[config.mk]
export PLATFORM = asap7
export DESIGN_NAME = xcel_mem_arbiter
export DESIGN_NICKNAME = d
export VERILOG_FILES = /design/src/rtl/xcel_mem_arbiter.sv
export SDC_FILE = /design/constraint.sdc
export NUM_CORES = 1
export LEC_CHECK = 0
export BUFFER_PORTS_ARGS = -buffer_cell BUFx4_ASAP7_75t_R
export CAP_MARGIN = 20
export CORE_AREA = 1.2 1.2 32.3 32.5
export CORNER = TC
export CTS_CLUSTER_DIAMETER = 20
export DETAILED_ROUTE_END_ITERATION = 7
export DIE_AREA = 0 0 33.5 33.7
export SYNTH_ARGS = -nofsm -noshare
export SYNTH_HDL_FRONTEND = slang
export SYNTH_SLANG_ARGS = --single-unit
[constraint.sdc]
# times in ps, capacitances in fF
create_clock -name clk -period 853 [get_ports clk]
set_input_delay 170.6 -clock clk [delete_from_list [all_inputs] [get_ports clk]]
set_output_delay 170.6 -clock clk [all_outputs]
set_load 3 [all_outputs]
[src/rtl/xcel_mem_arbiter.sv]
// Round-robin arbiter that shares one 16B memory port between a processor (port 0)
// and an accelerator (port 1); an in-order ID FIFO steers responses back to the issuer.
package xcel_mem_pkg;
    typedef struct packed {
        logic [3:0]   type_;
        logic [7:0]   opaque;
        logic [31:0]  addr;
        logic [3:0]   len;
        logic [127:0] data;
    } mem_req_16B_t;

    typedef struct packed {
        logic [3:0]   type_;
        logic [7:0]   opaque;
        logic [1:0]   test;
        logic [3:0]   len;
        logic [127:0] data;
    } mem_resp_16B_t;
endpackage

module xcel_mem_arbiter
    import xcel_mem_pkg::*;
#(
    parameter int p_num_inflight = 4
) (
    input  logic          clk,
    input  logic          reset,

    input  mem_req_16B_t  req0_msg,
    input  logic          req0_val,
    output logic          req0_rdy,
    output mem_resp_16B_t resp0_msg,
    output logic          resp0_val,
    input  logic          resp0_rdy,

    input  mem_req_16B_t  req1_msg,
    input  logic          req1_val,
    output logic          req1_rdy,
    output mem_resp_16B_t resp1_msg,
    output logic          resp1_val,
    input  logic          resp1_rdy,

    output mem_req_16B_t  mem_reqstream_msg,
    output logic          mem_reqstream_val,
    input  logic          mem_reqstream_rdy,

    input  mem_resp_16B_t mem_respstream_msg,
    input  logic          mem_respstream_val,
    output logic          mem_respstream_rdy
);
    localparam int c_ptr_w = $clog2(p_num_inflight);
    localparam int c_cnt_w = c_ptr_w + 1;
    localparam logic [c_cnt_w-1:0] c_full = c_cnt_w'(p_num_inflight);

    logic                      prio_q, prio_d;
    logic [p_num_inflight-1:0] ids_q, ids_d;
    logic [c_ptr_w-1:0]        wr_ptr_q, wr_ptr_d;
    logic [c_ptr_w-1:0]        rd_ptr_q, rd_ptr_d;
    logic [c_cnt_w-1:0]        count_q, count_d;

    logic grant, can_issue, req_fire, resp_fire, resp_active, head_id;

    // Request side looks only at count_q, so a same-cycle pop never frees a slot early.
    always_comb begin
        grant             = (req0_val & req1_val) ? prio_q : req1_val;
        can_issue         = ~reset & (count_q < c_full);
        mem_reqstream_val = can_issue & (req0_val | req1_val);
        mem_reqstream_msg = '0;
        if (mem_reqstream_val) begin
            mem_reqstream_msg = grant ? req1_msg : req0_msg;
        end
        req0_rdy = can_issue & mem_reqstream_rdy & ~grant;
        req1_rdy = can_issue & mem_reqstream_rdy & grant;
        req_fire = mem_reqstream_val & mem_reqstream_rdy;
    end

    // Responses are steered by the oldest outstanding ID; with none outstanding, hold them off.
    always_comb begin
        head_id            = ids_q[rd_ptr_q];
        resp_active        = ~reset & (count_q != '0);
        resp0_val          = resp_active & ~head_id & mem_respstream_val;
        resp1_val          = resp_active & head_id & mem_respstream_val;
        resp0_msg          = resp0_val ? mem_respstream_msg : '0;
        resp1_msg          = resp1_val ? mem_respstream_msg : '0;
        mem_respstream_rdy = resp_active & (head_id ? resp1_rdy : resp0_rdy);
        resp_fire          = mem_respstream_val & mem_respstream_rdy;
    end

    always_comb begin
        prio_d   = prio_q;
        ids_d    = ids_q;
        wr_ptr_d = wr_ptr_q;
        rd_ptr_d = rd_ptr_q;
        count_d  = count_q;
        if (req_fire) begin
            prio_d          = ~grant;
            ids_d[wr_ptr_q] = grant;
            wr_ptr_d        = wr_ptr_q + 1'b1;
        end
        if (resp_fire) begin
            rd_ptr_d = rd_ptr_q + 1'b1;
        end
        case ({req_fire, resp_fire})
            2'b10:   count_d = count_q + 1'b1;
            2'b01:   count_d = count_q - 1'b1;
            default: count_d = count_q;
        endcase
    end

    always_ff @(posedge clk) begin
        if (reset) begin
            prio_q   <= 1'b0;
            ids_q    <= '0;
            wr_ptr_q <= '0;
            rd_ptr_q <= '0;
            count_q  <= '0;
        end else begin
            prio_q   <= prio_d;
            ids_q    <= ids_d;
            wr_ptr_q <= wr_ptr_d;
            rd_ptr_q <= rd_ptr_d;
            count_q  <= count_d;
        end
    end
endmodule

==> results of run 1 <==
-- power breakdown --
| part | switching [uW] | internal (uW) |
|---|---|---|
| Clock | 6.17 | 14.1 |
| Combinational | 99.7 | 139 |
| Sequential | 1.12 | 18.0 |
-- flip-flops by register name (all words and copies together), names as in the netlist --
signal	count
ids_q	4
wr_ptr_q	2
prio_q	1
rd_ptr_q	2
count_q	3
-- worst paths after layout --
kind,from,endpoint,cells after the start
max,reset,resp1_msg[71],7
min,ids_q[0],ids_q[0],2
max reg2reg,count_q[0],count_q[1],6
min reg2reg,ids_q[0],ids_q[0],2
-- kinds of logic (layout without fill, tap and decap cells) --
| family | after synthesis | after routing | share of synthesized area |
|---|---|---|---|
| xor gates and xnor gates | 3 | 3 | 0.00560 |
| DFF | 12 | 12 | 0.0384 |
| and+or+nand+nor | 679 | 679 | 0.653 |
| buffers and inverters | 120 | 1014 | 0.0987 |
| AOI/OAI and AO/OA | 201 | 201 | 0.204 |
-- metal layers --
layer  vias up  track usage  routed length [um]
M4         677       0.0651                1420
M7           -            0                   0
M5           2       0.0661                1190
M2        6874        0.151                2640
M6           0            0                   0
M1        5086            -                   -
M3        1504        0.153                3520
-- worst max-delay path, cell delays in order --
cell and delay (ps):
BUFx4 30, NOR2x1 18, AND2x4 53, OA21x2 70
BUFx3 72, AND2x2 37, BUFx4 27
-- stage by stage --
stage	power [uW]	utilization	cells	hold slack, ps
after floorplan	133	-	1015	65.7
after global placement	258	0.200	2192	70.4
after detailed placement	258	0.201	2193	71.0
after CTS	279	0.201	2197	71.2
after global routing	287	0.201	2197	74.1
final	278	0.201	2197	69.9
-- cell usage in the layout, fill, tap and decap left out, types with 2 or more instances in the layout --
master / netlist / layout
OR3x1: 4 / 4
OA21x2: 8 / 8
OA211x2: 2 / 2
OR2x2: 2 / 2
INVx1: 6 / 6
BUFx4: 0 / 979
AOI21x1: 5 / 5
AND2x2: 506 / 506
INVx2: 3 / 3
DFFHQNx1: 12 / 12
BUFx6f: 2 / 5
NOR2x1: 4 / 4
AO211x2: 2 / 2
OR4x1: 2 / 2
BUFx8: 0 / 3
AO21x1: 178 / 177
BUFx3: 19 / 15
BUFx10: 0 / 2
XNOR2x1: 2 / 2
NAND2x1: 3 / 3
AND3x1: 155 / 155
AOI211x1: 4 / 4
-- area by class of cell --
type / instances / area [um2] / area share
Multi-Input combinational cell: 883 / 78.7 / 0.406
Tap cell: 288 / 8.40 / 0.0433
Timing Repair Buffer: 1001 / 102 / 0.528
Sequential cell: 12 / 3.50 / 0.0180
Inverter: 9 / 0.437 / 0.00225
Clock buffer: 4 / 0.642 / 0.00331
==> summary.txt, run 1 <==
Worst Path Max Fanout -> 54
Fin worst setup slack -> 188 ps
Hold Crit Class -> reg -> reg
Initial core utilization -> 0.0945
Maxcap violations -> 0
Synth Cell Area -> 91.2 um2
# DRC -> 0
DRT Pass-1 Iters -> 4
Setup bufs post-CTS -> 0
RSZ-0062 raised after global routing -> no
Clk slew on worst S/H paths -> 12 ps
Final ANT Viol Nets -> 0
Root buf cell -> BUFx8
IO Count -> 980
Crit path kind -> in -> out
Bufs on Longest Clock Path -> 2
Total GRT Usage -> 0.0871
Final HPWL DP -> 7.87 mm
Vias per cell -> 6.44
Final period util -> 0.780
Die Y -> 33.7 um
NumNets Final -> 2416
Layout cell share with drive strength beyond 1 -> 0.803
Setup_tns -> 0 ps
Most numerous cell in the Yosys netlist -> AND2x2
Synth Warn # -> 1
Area after DPL -> 193 um2
Area contributors post-synth -> AND2x2 (49%), AO21x1 (17%), AND3x1 (15%)
Ys async rst share -> 0
PostCTS Resize Cnt -> 0
Synth area leader -> AND2x2
LEAKAGE -> 0.253 uW
# clock sinks -> 12
Max-slew violations -> 0
CP Capture Type -> output port
Internal reg-to-reg setup slack -> 562 ps
Sequential share of the synthesized area -> 0.0384
First-pass GRT wire length -> 11.1 mm
Diode count -> 0
Vias in the first global route -> 13000
CTS tree -> built
Grt total ovfl -> 0
Worst-skew pair later-pin latency -> 43 ps
Area growth syn-to-layout -> 113%
Core footprint -> 964 um2
Yosys top cell area share -> 0.486
Synth Net Count -> 1521
Post-route cell area -> 194 um2
Cts hold-fix bufs -> 0
Iteration-0 DRC Markers -> 217
Top_reg_cell synth -> DFFHQNx1
Routed Wire Length -> 8.78 mm
Via count -> 14100
Number of synthesized register bits -> 12
CP required -> 682 ps
Fillers -> 4310
CP arrival -> 495 ps
Unique masters post-synth -> 27
Synth Instances -> 1015
DR WL/cell -> 3.99 um
Largest net degree at the start of global routing -> 97
Fin. Hold Viols -> 0
Chip Width -> 33.5 um
Post-synth top cells -> AND2x2 (506), AO21x1 (178), AND3x1 (155), BUFx2 (89), BUFx3 (19)
Finish-stage setup viols -> 0
Die area -> 1130 um2
Synthesized area per cell -> 0.0898 um2
Worst slack, placed -> 187 ps
Relative slew slack -> 0.245
Run status -> finished clean
Fmax -> 1500 MHz
GPL Wtd Cong -> 0.613
Crit path time final -> 665 ps
H-tree level count -> 1
Slew at the pin with the worst max-slew slack -> 241 ps
Clock Skew -> 1.05 ps
CTS buffer count -> 3
Row cnt -> 115
Startpoint types -> input port
I/O Buffers -> 979
Maximum vdd drop -> 0.387 mV
Pwr/cell area -> 1430 nW/um2
Power figures use the tool's default switching activity.
==> run 2: changes to the inputs <==
CORE_AREA = 1.2 1.2 32.7 32.9   (was 1.2 1.2 32.3 32.5)
DIE_AREA = 0 0 33.9 34.1   (was 0 0 33.5 33.7)
clock period = 680 ps   (was 853 ps; I/O delays follow)
==> run 2 against run 1 <==
Effect of this change: non-clock buffer count did not move; utilization fell by 0.43 points; clock-buffer cell count fell by 1; largest cell class unchanged.
==> summary.txt, run 2 (synthesis gave the netlist of run 1 again) <==
Crit path kind -> in -> out (unchanged)
Chip Width -> 33.9 um (was 33.5 um)
Placed cell count -> 2196 (was 2193)
Setup_tns -> 0 ps (unchanged)
RSZ-0062 raised after global routing -> no (unchanged)
CP required -> 544 ps (was 682 ps)
Initial core utilization -> 0.0926 (was 0.0945)
CP Capture Type -> output port (unchanged)
LEAKAGE -> 0.253 uW (about the same)
DR WL/cell -> 4.13 um (was 3.99 um)
CTS tree -> built (unchanged)
CP arrival -> 439 ps (was 495 ps)
Maximum vdd drop -> 0.495 mV (was 0.387 mV)
Crit path largest cell delay -> 65 ps (was 72 ps)
Final period util -> 0.846
Row cnt -> 116 (was 115)
Area growth syn-to-layout -> 113% (about the same)
CTS buffer count -> 3 (unchanged)
Total power -> 347 uW (was 278 uW)
Hold Crit Class -> reg -> reg (unchanged)
DR WL M4 -> 1.39 mm (was 1.42 mm)
Clock Skew -> 1.36 ps (was 1.05 ps)
PostCTS Resize Cnt -> 0 (unchanged)
Die area -> 1160 um2 (was 1130 um2)
Startpoint types -> input port (unchanged)
Slew at the pin with the worst max-slew slack -> 220 ps (was 241 ps)
Final Instance Count excl. Fillers -> 2199 (was 2197)
Final HPWL DP -> 8.21 mm (was 7.87 mm)
CP max-delay cell -> OA21x2 (was BUFx3)
Fin. Hold Viols -> 0 (unchanged)
Commonest non-fill, non-tap cell in the layout -> BUFx4 (unchanged)
Register area -> 3.50 um2 (unchanged)
Routed Wire Length -> 9.09 mm (was 8.78 mm)
Cts hold-fix bufs -> 0 (unchanged)
Commonest non-fill, non-tap cells in the layout -> BUFx4 (979), AND2x2 (506), AO21x1 (177), AND3x1 (155), BUFx3 (16) (was BUFx4 (979), AND2x2 (506), AO21x1 (177), AND3x1 (155), BUFx3 (15))
Root buf cell -> BUFx8 (unchanged)
Final ANT Viol Nets -> 0 (unchanged)
CP Cell Sequence -> BUFx4 > NOR2x1 > AND2x4 > OA21x2 > BUFx3 > AND2x2 > BUFx4 (unchanged)
Bufs on Longest Clock Path -> 2 (unchanged)
M3 wire len -> 3.50 mm (was 3.52 mm)
Diode count -> 0 (unchanged)
First-pass GRT wire length -> 11.4 mm (was 11.1 mm)
Run status -> finished clean (unchanged)
Vias in the first global route -> 13000 (about the same)
Fmax -> 1740 MHz
IO Count -> 980 (unchanged)
Grt total ovfl -> 0 (unchanged)
I/O Buffers -> 979 (unchanged)
Crit path time final -> 575 ps
CP most frequent cell -> BUFx4 (unchanged)
# clock sinks -> 12 (unchanged)
# DRC -> 0 (unchanged)
Pwr/cell area -> 1790 nW/um2 (was 1430 nW/um2)
GPL Wtd Cong -> 0.645 (was 0.613)
H-tree level count -> 1 (unchanged)
Family with the most delay on the worst path -> buffers and inverters (unchanged)
DRT Pass-1 Iters -> 5 (was 4)
Worst-skew pair later-pin latency -> 43 ps (about the same)
Worst Path Max Fanout -> 46 (was 54)
Top reg by flops -> ids_q (unchanged)
Buf+Inv Stages, Crit Path -> 3 (unchanged)
Largest net degree at the start of global routing -> 90 (was 97)
Die Y -> 34.1 um (was 33.7 um)
Largest register FFs -> 4 (unchanged)
Layout cell share with drive strength beyond 1 -> 0.802 (was 0.803)
Clk slew on worst S/H paths -> 12 ps (about the same)
Vias per cell -> 6.51 (was 6.44)
Finish-stage setup viols -> 0 (unchanged)
Largest regs -> ids_q (4), count_q (3) (unchanged)
M2 WL -> 2.92 mm (was 2.64 mm)
Max-slew violations -> 0 (unchanged)
Total GRT Usage -> 0.0878 (was 0.0871)
Via count -> 14300 (was 14100)
Relative slew slack -> 0.312 (was 0.245)
NumNets Final -> 2416 (unchanged)
Core footprint -> 984 um2 (was 964 um2)
Maxcap violations -> 0 (unchanged)
Setup bufs post-CTS -> 0 (unchanged)
Iteration-0 DRC Markers -> 260 (was 217)
Area of the multi-input gates -> 78.7 um2 (unchanged)
Fillers -> 4383 (was 4310)
run 2: changes by cell type in the layout (fill, tap and decap cells not counted), sizes merged:
cell	previous run	this run
BUF	1005	1004
run 2: tightest hold or removal path, delay by kind of cell, from the launching register on:
family	cells	cell delay, ps
AO/OA/AOI/OAI	2	30
flip-flops	1	52
run 2: cell type report:
class | count | area share
timing repair buffer | 1001 | 0.527
multi-input combinational | 883 | 0.406
tap | 291 | 0.0438
sequential | 12 | 0.0181
clock buffer | 3 | 0.00271
inverter | 9 | 0.00226
run 2: final timing paths:
kind	start	to	slack, ps	cells past startpoint
hold reg to reg	ids_q[0]	ids_q[0]	70	2
hold / removal	ids_q[0]	ids_q[0]	70	2
setup reg to reg	count_q[0]	rd_ptr_q[1]	394	6
setup / recovery	reset	resp1_msg[22]	105	7
run 2: through the flow:
stage	hold slack, ps	util	worst slack, ps	area (um2)
after floorplan	65.7	-	233	91.2
after global placement	69.8	0.196	115	193
after detailed placement	70.2	0.196	112	193
after CTS	70.4	0.197	111	194
after global routing	74.1	0.197	80.7	194
final	70.0	0.197	105	194
run 2: metal layers:
layer  track usage  up-vias  share of wire
M5          0.0651        2           0.14
M2           0.162     6892           0.32
M1               -     5085              -
M4          0.0627      708           0.15
M3           0.150     1622           0.39
M6               0        2              0
M7               0        -        0.00011
run 2: power by group:
| group | switching, uW | internal (uW) |
|---|---|---|
| Combinational | 127 | 174 |
| Clock | 7.02 | 14.9 |
| Sequential | 1.38 | 22.5 |
==> run 3: changes to the inputs <==
CORE_AREA = 1.2 1.2 32.3 32.5   (was 1.2 1.2 32.7 32.9)
DIE_AREA = 0 0 33.5 33.7   (was 0 0 33.9 34.1)
clock period = 500 ps   (was 680 ps; I/O delays follow)
==> run 3 against run 2 <==
Effect of this change: final cell count is 0.36% higher; setup slack worse by 88 ps; sequential power is 36% higher; clock-buffer cell count is 1 higher; register-to-register slack worse by 160 ps; global-route usage is 0.14 points lower; design area is 0.44% higher; critical endpoint is now resp1_msg[79]; critical path depth stayed put; die area is 2.3% lower; largest cell class unchanged.
==> summary.txt, run 3 (synthesis gave the netlist of run 1 again) <==
Run status -> finished clean (unchanged)
Die area -> 1130 um2 (was 1160 um2)
Worst slack, placed -> 44.4 ps (was 112 ps)
Slew at the pin with the worst max-slew slack -> 146 ps (was 220 ps)
Grt M3 use -> 0.154 (was 0.150)
RSZ-0062 raised after global routing -> no (unchanged)
Final period util -> 0.967
Crit path largest cell delay -> 77 ps (was 65 ps)
Hold Path Cell Cnt -> 2 (unchanged)
NumNets Final -> 2426 (was 2416)
Largest register FFs -> 4 (unchanged)
DRT Pass-1 Iters -> 4 (was 5)
Family with the most delay on the worst path -> simple AND/OR/NAND/NOR gates (was buffers and inverters)
Chip Width -> 33.5 um (was 33.9 um)
Clock power frac -> 0.073 (was 0.063)
Grt total ovfl -> 0 (unchanged)
Hold Crit Start -> ids_q[0] (unchanged)
Iteration-0 DRC Markers -> 267 (was 260)
Setup_tns -> 0 ps (unchanged)
Hold Crit Endpoint -> ids_q[0] (unchanged)
Vias in the first global route -> 12900 (was 13000)
Commonest non-fill, non-tap cell in the layout -> BUFx4 (unchanged)
Crit path time final -> 483 ps
DR WL/cell -> 3.95 um (was 4.13 um)
Worst Path Max Fanout -> 68 (was 46)
Worst r2r src -> count_q[0] (unchanged)
CP max-delay cell -> DFFHQNx1 (was OA21x2)
Die Y -> 33.7 um (was 34.1 um)
Row cnt -> 115 (was 116)
Maxcap violations -> 0 (unchanged)
Setup bufs post-CTS -> 0 (unchanged)
Top reg by flops -> ids_q (unchanged)
Core footprint -> 964 um2 (was 984 um2)
Startpoint types -> register (was input port)
Buf+Inv Stages, Crit Path -> 2 (was 3)
LEAKAGE -> 0.254 uW (was 0.253 uW)
Vias per cell -> 6.45 (was 6.51)
Internal reg-to-reg setup slack -> 230 ps (was 394 ps)
CTS buffer count -> 3 (unchanged)
Post-layout util -> 0.202 (was 0.197)
Fin. Hold Viols -> 0 (unchanged)
Fillers -> 4316 (was 4383)
Post-route cell area -> 195 um2 (was 194 um2)
Gate power share -> 0.859 (was 0.868)
Pwr/cell area -> 2440 nW/um2 (was 1790 nW/um2)
Clock Skew -> 1.11 ps (was 1.36 ps)
# clock sinks -> 12 (unchanged)
Clk slew on worst S/H paths -> 12 ps (about the same)
Internal Power -> 292 uW (was 211 uW)
Commonest non-fill, non-tap cells in the layout -> BUFx4 (979), AND2x2 (506), AO21x1 (177), AND3x1 (155), BUFx3 (27) (was BUFx4 (979), AND2x2 (506), AO21x1 (177), AND3x1 (155), BUFx3 (16))
Fmax -> 2070 MHz
Initial core utilization -> 0.0945 (was 0.0926)
GPL Wtd Cong -> 0.623 (was 0.645)
H-tree level count -> 1 (unchanged)
Crit path depth -> 7 (unchanged)
Worst-skew pair later-pin latency -> 43 ps (about the same)
Largest net degree at the start of global routing -> 69 (was 90)
R2R depth -> 6 (unchanged)
NetSw -> 182 uW (was 136 uW)
M2 usage -> 0.148 (was 0.162)
Total GRT Usage -> 0.0864 (was 0.0878)
CP required -> 400 ps (was 544 ps)
First-pass GRT wire length -> 11.1 mm (was 11.4 mm)
Area growth syn-to-layout -> 114% (was 113%)
CP arrival -> 383 ps (was 439 ps)
CP Capture Type -> output port (unchanged)
CTS tree -> built (unchanged)
Bufs on Longest Clock Path -> 2 (unchanged)
Via count -> 14200 (was 14300)
# DRC -> 0 (unchanged)
GRT busiest layer -> M3 (was M2)
Crit path kind -> reg -> out (was in -> out)
Maximum vdd drop -> 0.773 mV (was 0.495 mV)
Layout cell share with drive strength beyond 1 -> 0.804 (was 0.802)
Max-slew violations -> 0 (unchanged)
Fin worst setup slack -> 16.7 ps (was 105 ps)
Area after DPL -> 194 um2 (was 193 um2)
Relative slew slack -> 0.544 (was 0.312)
Root buf cell -> BUFx8 (unchanged)
IO Count -> 980 (unchanged)
I/O Buffers -> 979 (unchanged)
Largest regs -> ids_q (4), count_q (3) (unchanged)
CP Cell Sequence -> AND3x1 > NOR2x1 > AND2x4 > OA21x2 > BUFx6f > AND2x2 > BUFx4 (was BUFx4 > NOR2x1 > AND2x4 > OA21x2 > BUFx3 > AND2x2 > BUFx4)
PostCTS Resize Cnt -> 0 (unchanged)
Final HPWL DP -> 7.83 mm (was 8.21 mm)
Routed Wire Length -> 8.72 mm (was 9.09 mm)
Cts hold-fix bufs -> 0 (unchanged)
Sw Ratio -> 0.384 (was 0.391)
Reg2reg end -> count_q[1] (was rd_ptr_q[1])
Hold Crit Class -> reg -> reg (unchanged)
Diode count -> 0 (unchanged)
GR Layer Usage M4 -> 0.0665 (was 0.0627)
Finish-stage setup viols -> 0 (unchanged)
Final ANT Viol Nets -> 0 (unchanged)
Register share of total power -> 0.069 (about the same)
-- run 3: cell count changes in the layout (fill, tap and decap cells not counted) --
| cell | before | now |
|---|---|---|
| BUFx4f | 0 | 1 |
| BUFx3 | 16 | 27 |
| BUFx6f | 6 | 5 |
-- run 3: worst max-delay path by stage --
stage,start,endpoint
after floorplan,reset,mem_reqstream_msg[100]
after detailed placement,reset,resp1_msg[79]
final,count_q[0],resp1_msg[79]
after global routing,count_q[0],resp1_msg[79]
after global placement,req1_val,mem_reqstream_msg[81]
after CTS,count_q[0],resp1_msg[79]
-- run 3: cell type report --
class | count | area [um2] | share of cell area
Timing Repair Buffer | 1011 | 103 | 0.529
Multi-Input combinational cell | 883 | 78.7 | 0.404
Tap cell | 288 | 8.40 | 0.0431
Inverter | 9 | 0.437 | 0.00225
Sequential cell | 12 | 3.50 | 0.0180
Clock buffer | 4 | 0.642 | 0.00330
-- run 3: power groups by stage --
stage / registers, uW / clock network (uW) / logic (uW)
after CTS: 32.6 / 34.6 / 409
after global routing: 32.7 / 35.7 / 421
after global placement: 33.3 / 0 / 408
after floorplan: 32.5 / 0 / 195
after detailed placement: 33.3 / 0 / 407
final: 32.6 / 34.5 / 407
-- run 3: metal layers --
layer,vias up,routed length (um),share of wire
M2,6884,2590,0.30
M7,-,1,0.00011
M5,6,1160,0.13
M4,699,1440,0.16
M3,1534,3530,0.41
M6,2,2,0.00023
M1,5106,-,-
-- run 3: tightest hold or removal path, stage by stage, from the launching register on --
cell and delay, ps:
DFFHQNx1 53, OA21x2 21, AOI211x1 9
-- run 3: stage by stage --
stage	cells	hold slack (ps)	power, uW
after floorplan	1015	65.7	227
after CTS	2207	71.1	476
after global routing	2207	74.6	490
after global placement	2203	71.0	441
after detailed placement	2203	70.9	440
final	2207	70.7	474
